===== config.mk =====
export PLATFORM = ihp-sg13g2
export DESIGN_NAME = cali_fac_arbiter
export DESIGN_NICKNAME = d
export VERILOG_FILES = /design/src/rtl/cali_fac_arbiter.sv
export SDC_FILE = /design/constraint.sdc
export NUM_CORES = 1
export LEC_CHECK = 0
export ABC_AREA = 1
export BUFFER_PORTS_ARGS = -buffer_cell sg13g2_buf_2
export CORE_MARGIN = 24
export CORE_UTILIZATION = 38
export CTS_CLUSTER_DIAMETER = 80
export DETAILED_ROUTE_END_ITERATION = 8
export GPL_ROUTABILITY_DRIVEN = 0
export PLACE_DENSITY = 0.87
export SLEW_MARGIN = 20
export SYNTH_ARGS = -nofsm -noshare
export SYNTH_HDL_FRONTEND = slang
export SYNTH_SLANG_ARGS = --single-unit

===== constraint.sdc =====
create_clock -name clk -period 1 [get_ports clk]
set_input_delay 0 -clock clk [delete_from_list [all_inputs] [get_ports clk]]
set_output_delay 0 -clock clk [all_outputs]
set_load 0.02 [all_outputs]

===== src/rtl/cali_fac_arbiter.sv =====
// cali_fac_arbiter: shares a two-bank calibration-factor RAM between the calibration datapath and an Avalon-MM host.
// Define CALI_ARB_STATS_EN to build the FRAME_CNT and STALL_CNT statistics counters.
module cali_fac_arbiter #(
    parameter int N_CH = 320,
    parameter int AW   = 9,
    parameter int DW   = 16
) (
    input  logic          clk,
    input  logic          rst,
    input  logic          frame_sop,
    input  logic          frame_eop,
    input  logic [AW-1:0] dp_address,
    output logic [DW-1:0] dp_readdata,
    output logic          dp_waitrequest,
    input  logic [9:0]    host_address,
    input  logic          host_write,
    input  logic          host_read,
    input  logic [31:0]   host_writedata,
    output logic [31:0]   host_readdata,
    output logic          host_readdatavalid,
    output logic          host_waitrequest,
    output logic [AW:0]   ram_address,
    output logic          ram_wren,
    output logic [DW-1:0] ram_wdata,
    input  logic [DW-1:0] ram_rdata
);
    typedef enum logic [2:0] {IDLE = 3'd0, FRAME = 3'd1, DRAIN = 3'd2, SWAP = 3'd3} state_t;

    state_t state_q, state_d;
    logic drain_q, drain_d, bank_q, bank_d, pending_q, pending_d;
    logic rvalid_q, rvalid_d, rfac_q, rfac_d;
    logic [31:0] rdata_q, rdata_d, reg_rd, frame_cnt, stall_cnt;
    logic dp_own, is_reg, acc, rd, grant, in_range, reg_wr, swap;
    logic unused_ok;

    assign dp_own = (state_q == FRAME) || (state_q == DRAIN);
    assign is_reg = host_address[9];
    assign acc = host_read | host_write;
    assign rd = host_read & ~host_write;
    assign host_waitrequest = acc & ~is_reg & dp_own;
    assign grant = acc & ~host_waitrequest;
    assign in_range = {{(32-AW){1'b0}}, host_address[AW-1:0]} < 32'(N_CH);
    assign reg_wr = grant & host_write & is_reg;
    // A pending commit is applied either in SWAP or on any frame start that is not inside a frame.
    assign swap = pending_q & ((state_q == SWAP) | (frame_sop & (state_q != FRAME)));

    assign dp_waitrequest = 1'b0;
    assign dp_readdata = ram_rdata;
    assign ram_wren = grant & host_write & ~is_reg & in_range;
    assign ram_wdata = host_writedata[DW-1:0];
    assign ram_address = dp_own ? {bank_q, dp_address} :
                         (acc & ~is_reg) ? {~bank_q, host_address[AW-1:0]} : '0;
    assign host_readdatavalid = rvalid_q;
    assign host_readdata = ~rvalid_q ? '0 : rfac_q ? {{(32-DW){1'b0}}, ram_rdata} : rdata_q;
    assign unused_ok = ^host_writedata[31:DW];

    assign reg_rd = (host_address[1:0] == 2'd0) ? {31'b0, pending_q} :
                    (host_address[1:0] == 2'd1) ? {27'b0, state_q, pending_q, bank_q} :
                    (host_address[1:0] == 2'd2) ? frame_cnt : stall_cnt;

    always_comb begin
        state_d = state_q;
        drain_d = 1'b0;
        case (state_q)
            IDLE:    state_d = frame_sop ? FRAME : IDLE;
            FRAME:   state_d = frame_eop ? DRAIN : FRAME;
            DRAIN: begin
                state_d = frame_sop ? FRAME : !drain_q ? DRAIN : pending_q ? SWAP : IDLE;
                drain_d = ~drain_q;
            end
            SWAP:    state_d = frame_sop ? FRAME : IDLE;
            default: state_d = IDLE;
        endcase
        bank_d = bank_q ^ swap;
        pending_d = (reg_wr & (host_address[1:0] == 2'd0) & host_writedata[0]) | (pending_q & ~swap);
        rvalid_d = grant & rd;
        rfac_d = grant & rd & ~is_reg & in_range;
        rdata_d = (grant & rd & is_reg) ? reg_rd : '0;
    end

    always_ff @(posedge clk or posedge rst) begin
        if (rst) begin
            state_q   <= IDLE;
            drain_q   <= 1'b0;
            bank_q    <= 1'b0;
            pending_q <= 1'b0;
            rvalid_q  <= 1'b0;
            rfac_q    <= 1'b0;
            rdata_q   <= '0;
        end else begin
            state_q   <= state_d;
            drain_q   <= drain_d;
            bank_q    <= bank_d;
            pending_q <= pending_d;
            rvalid_q  <= rvalid_d;
            rfac_q    <= rfac_d;
            rdata_q   <= rdata_d;
        end
    end

`ifdef CALI_ARB_STATS_EN
    logic [31:0] frame_cnt_q, frame_cnt_d, stall_cnt_q, stall_cnt_d;

    always_comb begin
        frame_cnt_d = (reg_wr && host_address[1:0] == 2'd2) ? '0 : frame_cnt_q + {31'b0, frame_sop};
        stall_cnt_d = (reg_wr && host_address[1:0] == 2'd3) ? '0 :
                      stall_cnt_q + {31'b0, host_waitrequest & ~&stall_cnt_q};
    end

    always_ff @(posedge clk or posedge rst) begin
        if (rst) begin
            frame_cnt_q <= '0;
            stall_cnt_q <= '0;
        end else begin
            frame_cnt_q <= frame_cnt_d;
            stall_cnt_q <= stall_cnt_d;
        end
    end

    assign frame_cnt = frame_cnt_q;
    assign stall_cnt = stall_cnt_q;
`else
    assign frame_cnt = '0;
    assign stall_cnt = '0;
`endif
endmodule


[Yosys cells after proc, flatten, opt, wreduce, memory -nomap -nowiden]
Index checks and enable logic that the tools add are counted.
Word-level totals
  bits in registers: 13
  latch bits: 0
  bits in writable memories: 0
  bits in read-only memories: 0
  input bits: 73
  logic and storage cells: 58
  memories kept: 0
Operators by class
  $add $sub $neg: 0
  multipliers: 0
  divide/modulo/power cells: 0
  $lt $le $gt $ge: 1
  equal/unequal tests: 5
  shift operators: 0
  multiplexer cells: 14
  bitwise gates (word level): 27
  reductions and logical operators: 4
Operator list (number)
  two-way mux 32 bit: 1
  two-way mux 10 bit: 2
  AND 1 bit: 17
  two-way mux 16 bit: 1
  two-way mux 5 bit: 3
  less-than comparator 9 bit, second input constant: 1
  two-way mux 2 bit: 4
  equality test 3 x 2 -> 1 bit, second input constant: 2
  NOT 1 bit: 6
  one-hot mux 2 bit (3 select lines): 1
  equality test 3 x 1 -> 1 bit, second input constant: 1
  logical NOT 3 bit: 1
  != test 3 x 1 -> 1 bit, second input constant: 1
  OR 1 bit: 3
  equality test 2 x 1 -> 1 bit, second input constant: 1
  logical NOT 2 bit: 1
  two-way mux 1 bit: 2
  OR reduction 2 bit: 1
  logical OR 1 bit: 1
  bitwise XOR 1 bit: 1

[Depth between registers and ports, before layout]
  word-level depth: 10
  mapped depth: 6
  gate-level depth less buffers: 6

[Worst setup path after synthesis]
OpenSTA, ideal clock, no wires.
  path type: register to register
  start point: register state_q[1]
  end point: register rfac_q
  setup time: 118 ps
  arrival: 562 ps
  data required time: 882 ps
  setup slack: 320 ps
  stages on the path, launching flop included: 5
  clock period less this slack: 680 ps
  cells stage by stage: dfrbpq_1 xor2_1 nand2_1 nand2_1 nor2b_1
Between the ends
  cells in the longest elaborated chain, start to end: 8
Ends and longest elaborated chain
  start: declaration: line 29  | state_t state_q, state_d;
  start signal: assignment: line 91  | state_q <= state_d;
  equality test 3 x 1 -> 1 bit or equality test 3 x 2 -> 1 bit (tied branches): line 36  | assign dp_own = (state_q == FRAME) || (state_q == DRAIN);
  logical OR 1 bit (*): line 36
  AND 1 bit (*): line 40  | assign host_waitrequest = acc & ~is_reg & dp_own;
  NOT 1 bit (*): line 41  | assign grant = acc & ~host_waitrequest;
  AND 1 bit (*): line 41
  AND 1 bit (*) (3 in series): line 77  | rfac_d = grant & rd & ~is_reg & in_range;
  via rfac_d: line 31  | logic rvalid_q, rvalid_d, rfac_q, rfac_d;
  end signal: assignment: line 96  | rfac_q <= rfac_d;
  end: declaration: line 31
Mark *: on every way through the listed nets, which the timed path passes. The rest lies on a longest branch.

[Worst setup path after layout]
  start point: register state_q[0]
  end point: output ram_address[7]
Between the ends
  cells in the longest elaborated chain, start to end: 3
Ends and longest elaborated chain
  equality test 3 x 1 -> 1 bit or equality test 3 x 2 -> 1 bit (tied branches): line 36
  logical OR 1 bit (*): line 36
  two-way mux 10 bit (*): line 51  | assign ram_address = dp_own ? {bank_q, dp_address} :
  end: declaration: line 22  | output logic [AW:0] ram_address,
Every way passes the cells marked *; elsewhere a longest branch is shown, timed or not.

==> flow_metrics.py <==
metrics = {
    "status": {
        "status": "complete, no violations",
    },
    "layout": {
        "layout_commonest_cell": "buf_2",
        "layout-drive-gt1-share_pct": 53.02,
        "regArea_um2": 542.5,
        "nNetsFinal": 306,
        "final_cell_mix": "buf_2 (90), nand2_2 (21), tielo (17)",
        "post-route-util_pct": 51.65,
        "areaGrowthSynthToFinish_pct": 29.32,
        "insertedDiodeCount": 0,
        "fill_cells": 304,
        "multi_input_area_um2": 836.4,
        "final_area_mm2": 0.002497,
    },
    "detailed_routing": {
        "via_per_inst": 4.634,
        "antenna_left": 0,
        "drtPass1Iterations": 4,
        "routed-via-count": 1075,
        "drc": 0,
        "route.metal4.wl_um": 64,
        "dr_wl_metal3_um": 2820,
        "wl_metal2_um": 2681,
        "drt_iter0_drc": 75,
        "totalWireLength_um": 5566,
        "wl_per_cell_um": 23.99,
    },
    "sta": {
        "fin_crit_sh_pct": 93.36,
        "skew_ns": 0.001407,
        "fmax_mhz": 1071,
        "fin_crit_ns": 0.9336,
        "tns_ns": 0,
        "hold_violations": 0,
        "maxSlewHeadroom_pct": 93.24,
        "rsz0062_at_grt": "yes",
        "setup_slack_ns": 0.06635,
        "drv_fanout": 0,
        "final-max-slew-violation-count": 0,
        "worst_pin_slew_ns": 0.1695,
        "setup_violations": 0,
    },
    "synthesis": {
        "synth-seq-cells": 11,
        "syn_area_per_cell_um2": 11.29,
        "synth_seq_area_share_pct": 27.91,
        "syn-instance-count": 171,
        "synth_area_mm2": 0.001931,
        "synthFlopType": "dfrbpq_1",
        "yosys_warnings": 1,
        "synth_cell_types": 18,
    },
    "floorplanning": {
        "n_tap_cell": 0,
        "core_mm2": 0.004834,
        "start_util_pct": 39.94,
        "chipWidth_um": 119.3,
        "io-pin-count": 151,
        "num_rows": 18,
        "die-height_um": 119.3,
        "die-area_mm2": 0.01423,
    },
    "clock_tree": {
        "cts_tree": "built",
        "ctsHtreeMaxLevel": 1,
        "clock_latency_ns": 0.17,
        "hold_buffers": 0,
        "cts_sinks": 11,
        "clk_path_buf_depth": 2,
        "root_buffer": "buf_4",
        "clk_pin_slew_worst_paths_ns": 0.04,
        "cts_buffers": 3,
    },
    "grt": {
        "grt_pass1_wl_um": 7732,
        "grt_use_total_pct": 5.042,
        "antenna_found_initial": 0,
        "grt_max_degree": 9,
        "grt_pass1_vias": 1085,
        "grt-ovfl-total": 0,
    },
    "placed_design": {
        "dpl_cell_area_mm2": 0.002433,
        "io_buffers": 87,
        "place.detailed.hpwl_um": 5089,
        "dp_worst_setup_slack_ns": 0.1449,
    },
    "power": {
        "p_leak_nw": 160.1,
        "power.density_mw_per_mm2": 856.8,
        "vdd.ir_drop.worst_uv": 9917,
    },
    "min_path": {
        "hp-class": "in2out",
    },
    "setup_path": {
        "end_kind": "primary output",
        "rrSetupSlack_ns": 0.31,
        "start_kind": "register",
        "critPathKind": "reg2out",
        "critical_path_arrival_ns": 0.93,
        "path_max_fanout": 5,
        "critPathRequiredTime_ns": 1.00,
    },
    "run": {
        "maxCapViolCount": 0,
    },
}
==> state kept, by name (all words and copies together), names as in the netlist <==
name	flops
bank_q	1
drain_q	1
host_readdatavalid	1
pending_q	1
rdata_q	4
rfac_q	1
state_q	2
==> repair_timing <==
action,CTS,global route
resized for setup,3,1
setup buffers,0,1
endpoints found under the setup margin,11,8
pin swaps,0,1
==> logic make-up after synthesis <==
logic type | count (synthesis) | synth area share, %
other | 1 | 0.3759
xor gates and xnor gates | 1 | 0.7519
DFF | 11 | 27.91
buffers and inverters | 69 | 28.38
AOI/OAI and AO/OA | 12 | 5.639
and+or+nand+nor | 77 | 36.94
==> Yosys cell counts (3+ instances only) <==
master | instances | area share [%]
buf_1 | 49 | 18
nand2_2 | 21 | 12
nand3_1 | 14 | 6.6
nor2b_1 | 14 | 6.6
inv_1 | 13 | 3.7
nand2_1 | 13 | 4.9
dfrbpq_1 | 11 | 28
nor2_1 | 7 | 2.6
a21oi_1 | 6 | 2.8
o21ai_1 | 6 | 2.8
nor2_2 | 5 | 2.8
buf_8 | 3 | 3.7
==> worst max-delay path, cell delays in order (launching register included) <==
cell	delay (ns)
dfrbpq_2	0.23
xor2_1	0.17
buf_1	0.17
nand2_2	0.07
nand2_2	0.04
buf_2	0.10
==> area by class of cell <==
cell class / instances / share of cell area (%)
Tie cell: 17 / 4.942
Clock inverter: 1 / 0.2180
Timing Repair Buffer: 95 / 34.16
Sequential cell: 11 / 21.73
Multi-Input combinational cell: 90 / 33.50
Clock buffer: 3 / 1.744
Inverter: 15 / 3.706
==> final timing paths <==
| check | depth (start not counted) | to | startpoint |
|---|---|---|---|
| worst max register to register | 4 | rfac_q$_DFF_PP0_ | state_q[0]$_DFF_PP0_ |
| worst min-delay path | 0 | ram_wdata[11] | host_writedata[11] |
| min in group asynchronous | 2 | rdata_q[2]$_DFF_PP0_ | rst |
| worst min register to register | 1 | drain_q$_DFF_PP0_ | drain_q$_DFF_PP0_ |
| max in group asynchronous | 3 | pending_q$_DFF_PP0_ | rst |
| worst max-delay path | 5 | ram_address[7] | state_q[0]$_DFF_PP0_ |
==> power breakdown <==
part / internal (mW) / switching [mW]
Sequential: 0.718 / 0.0733
Clock: 0.113 / 0.0853
Combinational: 0.449 / 0.700
==> per-stage QoR <==
step / std cells / hold slack [ns] / total power, mW
after global placement: 227 / 0.00007988 / 1.898
final: 232 / 0.00001891 / 2.139
after global routing: 232 / 0.0001990 / 2.284
after floorplan: 187 / 0.08556 / 1.680
after detailed placement: 227 / 0.00007988 / 1.917
after CTS: 231 / 0.00007988 / 2.134
==> per-layer routing <==
| layer | vias up | global-route usage (%) | part of all wire, % |
|---|---|---|---|
| Metal4 | 0 | 0.2001 | 1.1 |
| Metal3 | 12 | 8.569 | 51 |
| Metal1 | 594 | - | - |
| Metal2 | 469 | 11.77 | 48 |
| Metal5 | - | 0 | 0 |
No activity file was read; power rests on OpenSTA's default activity.
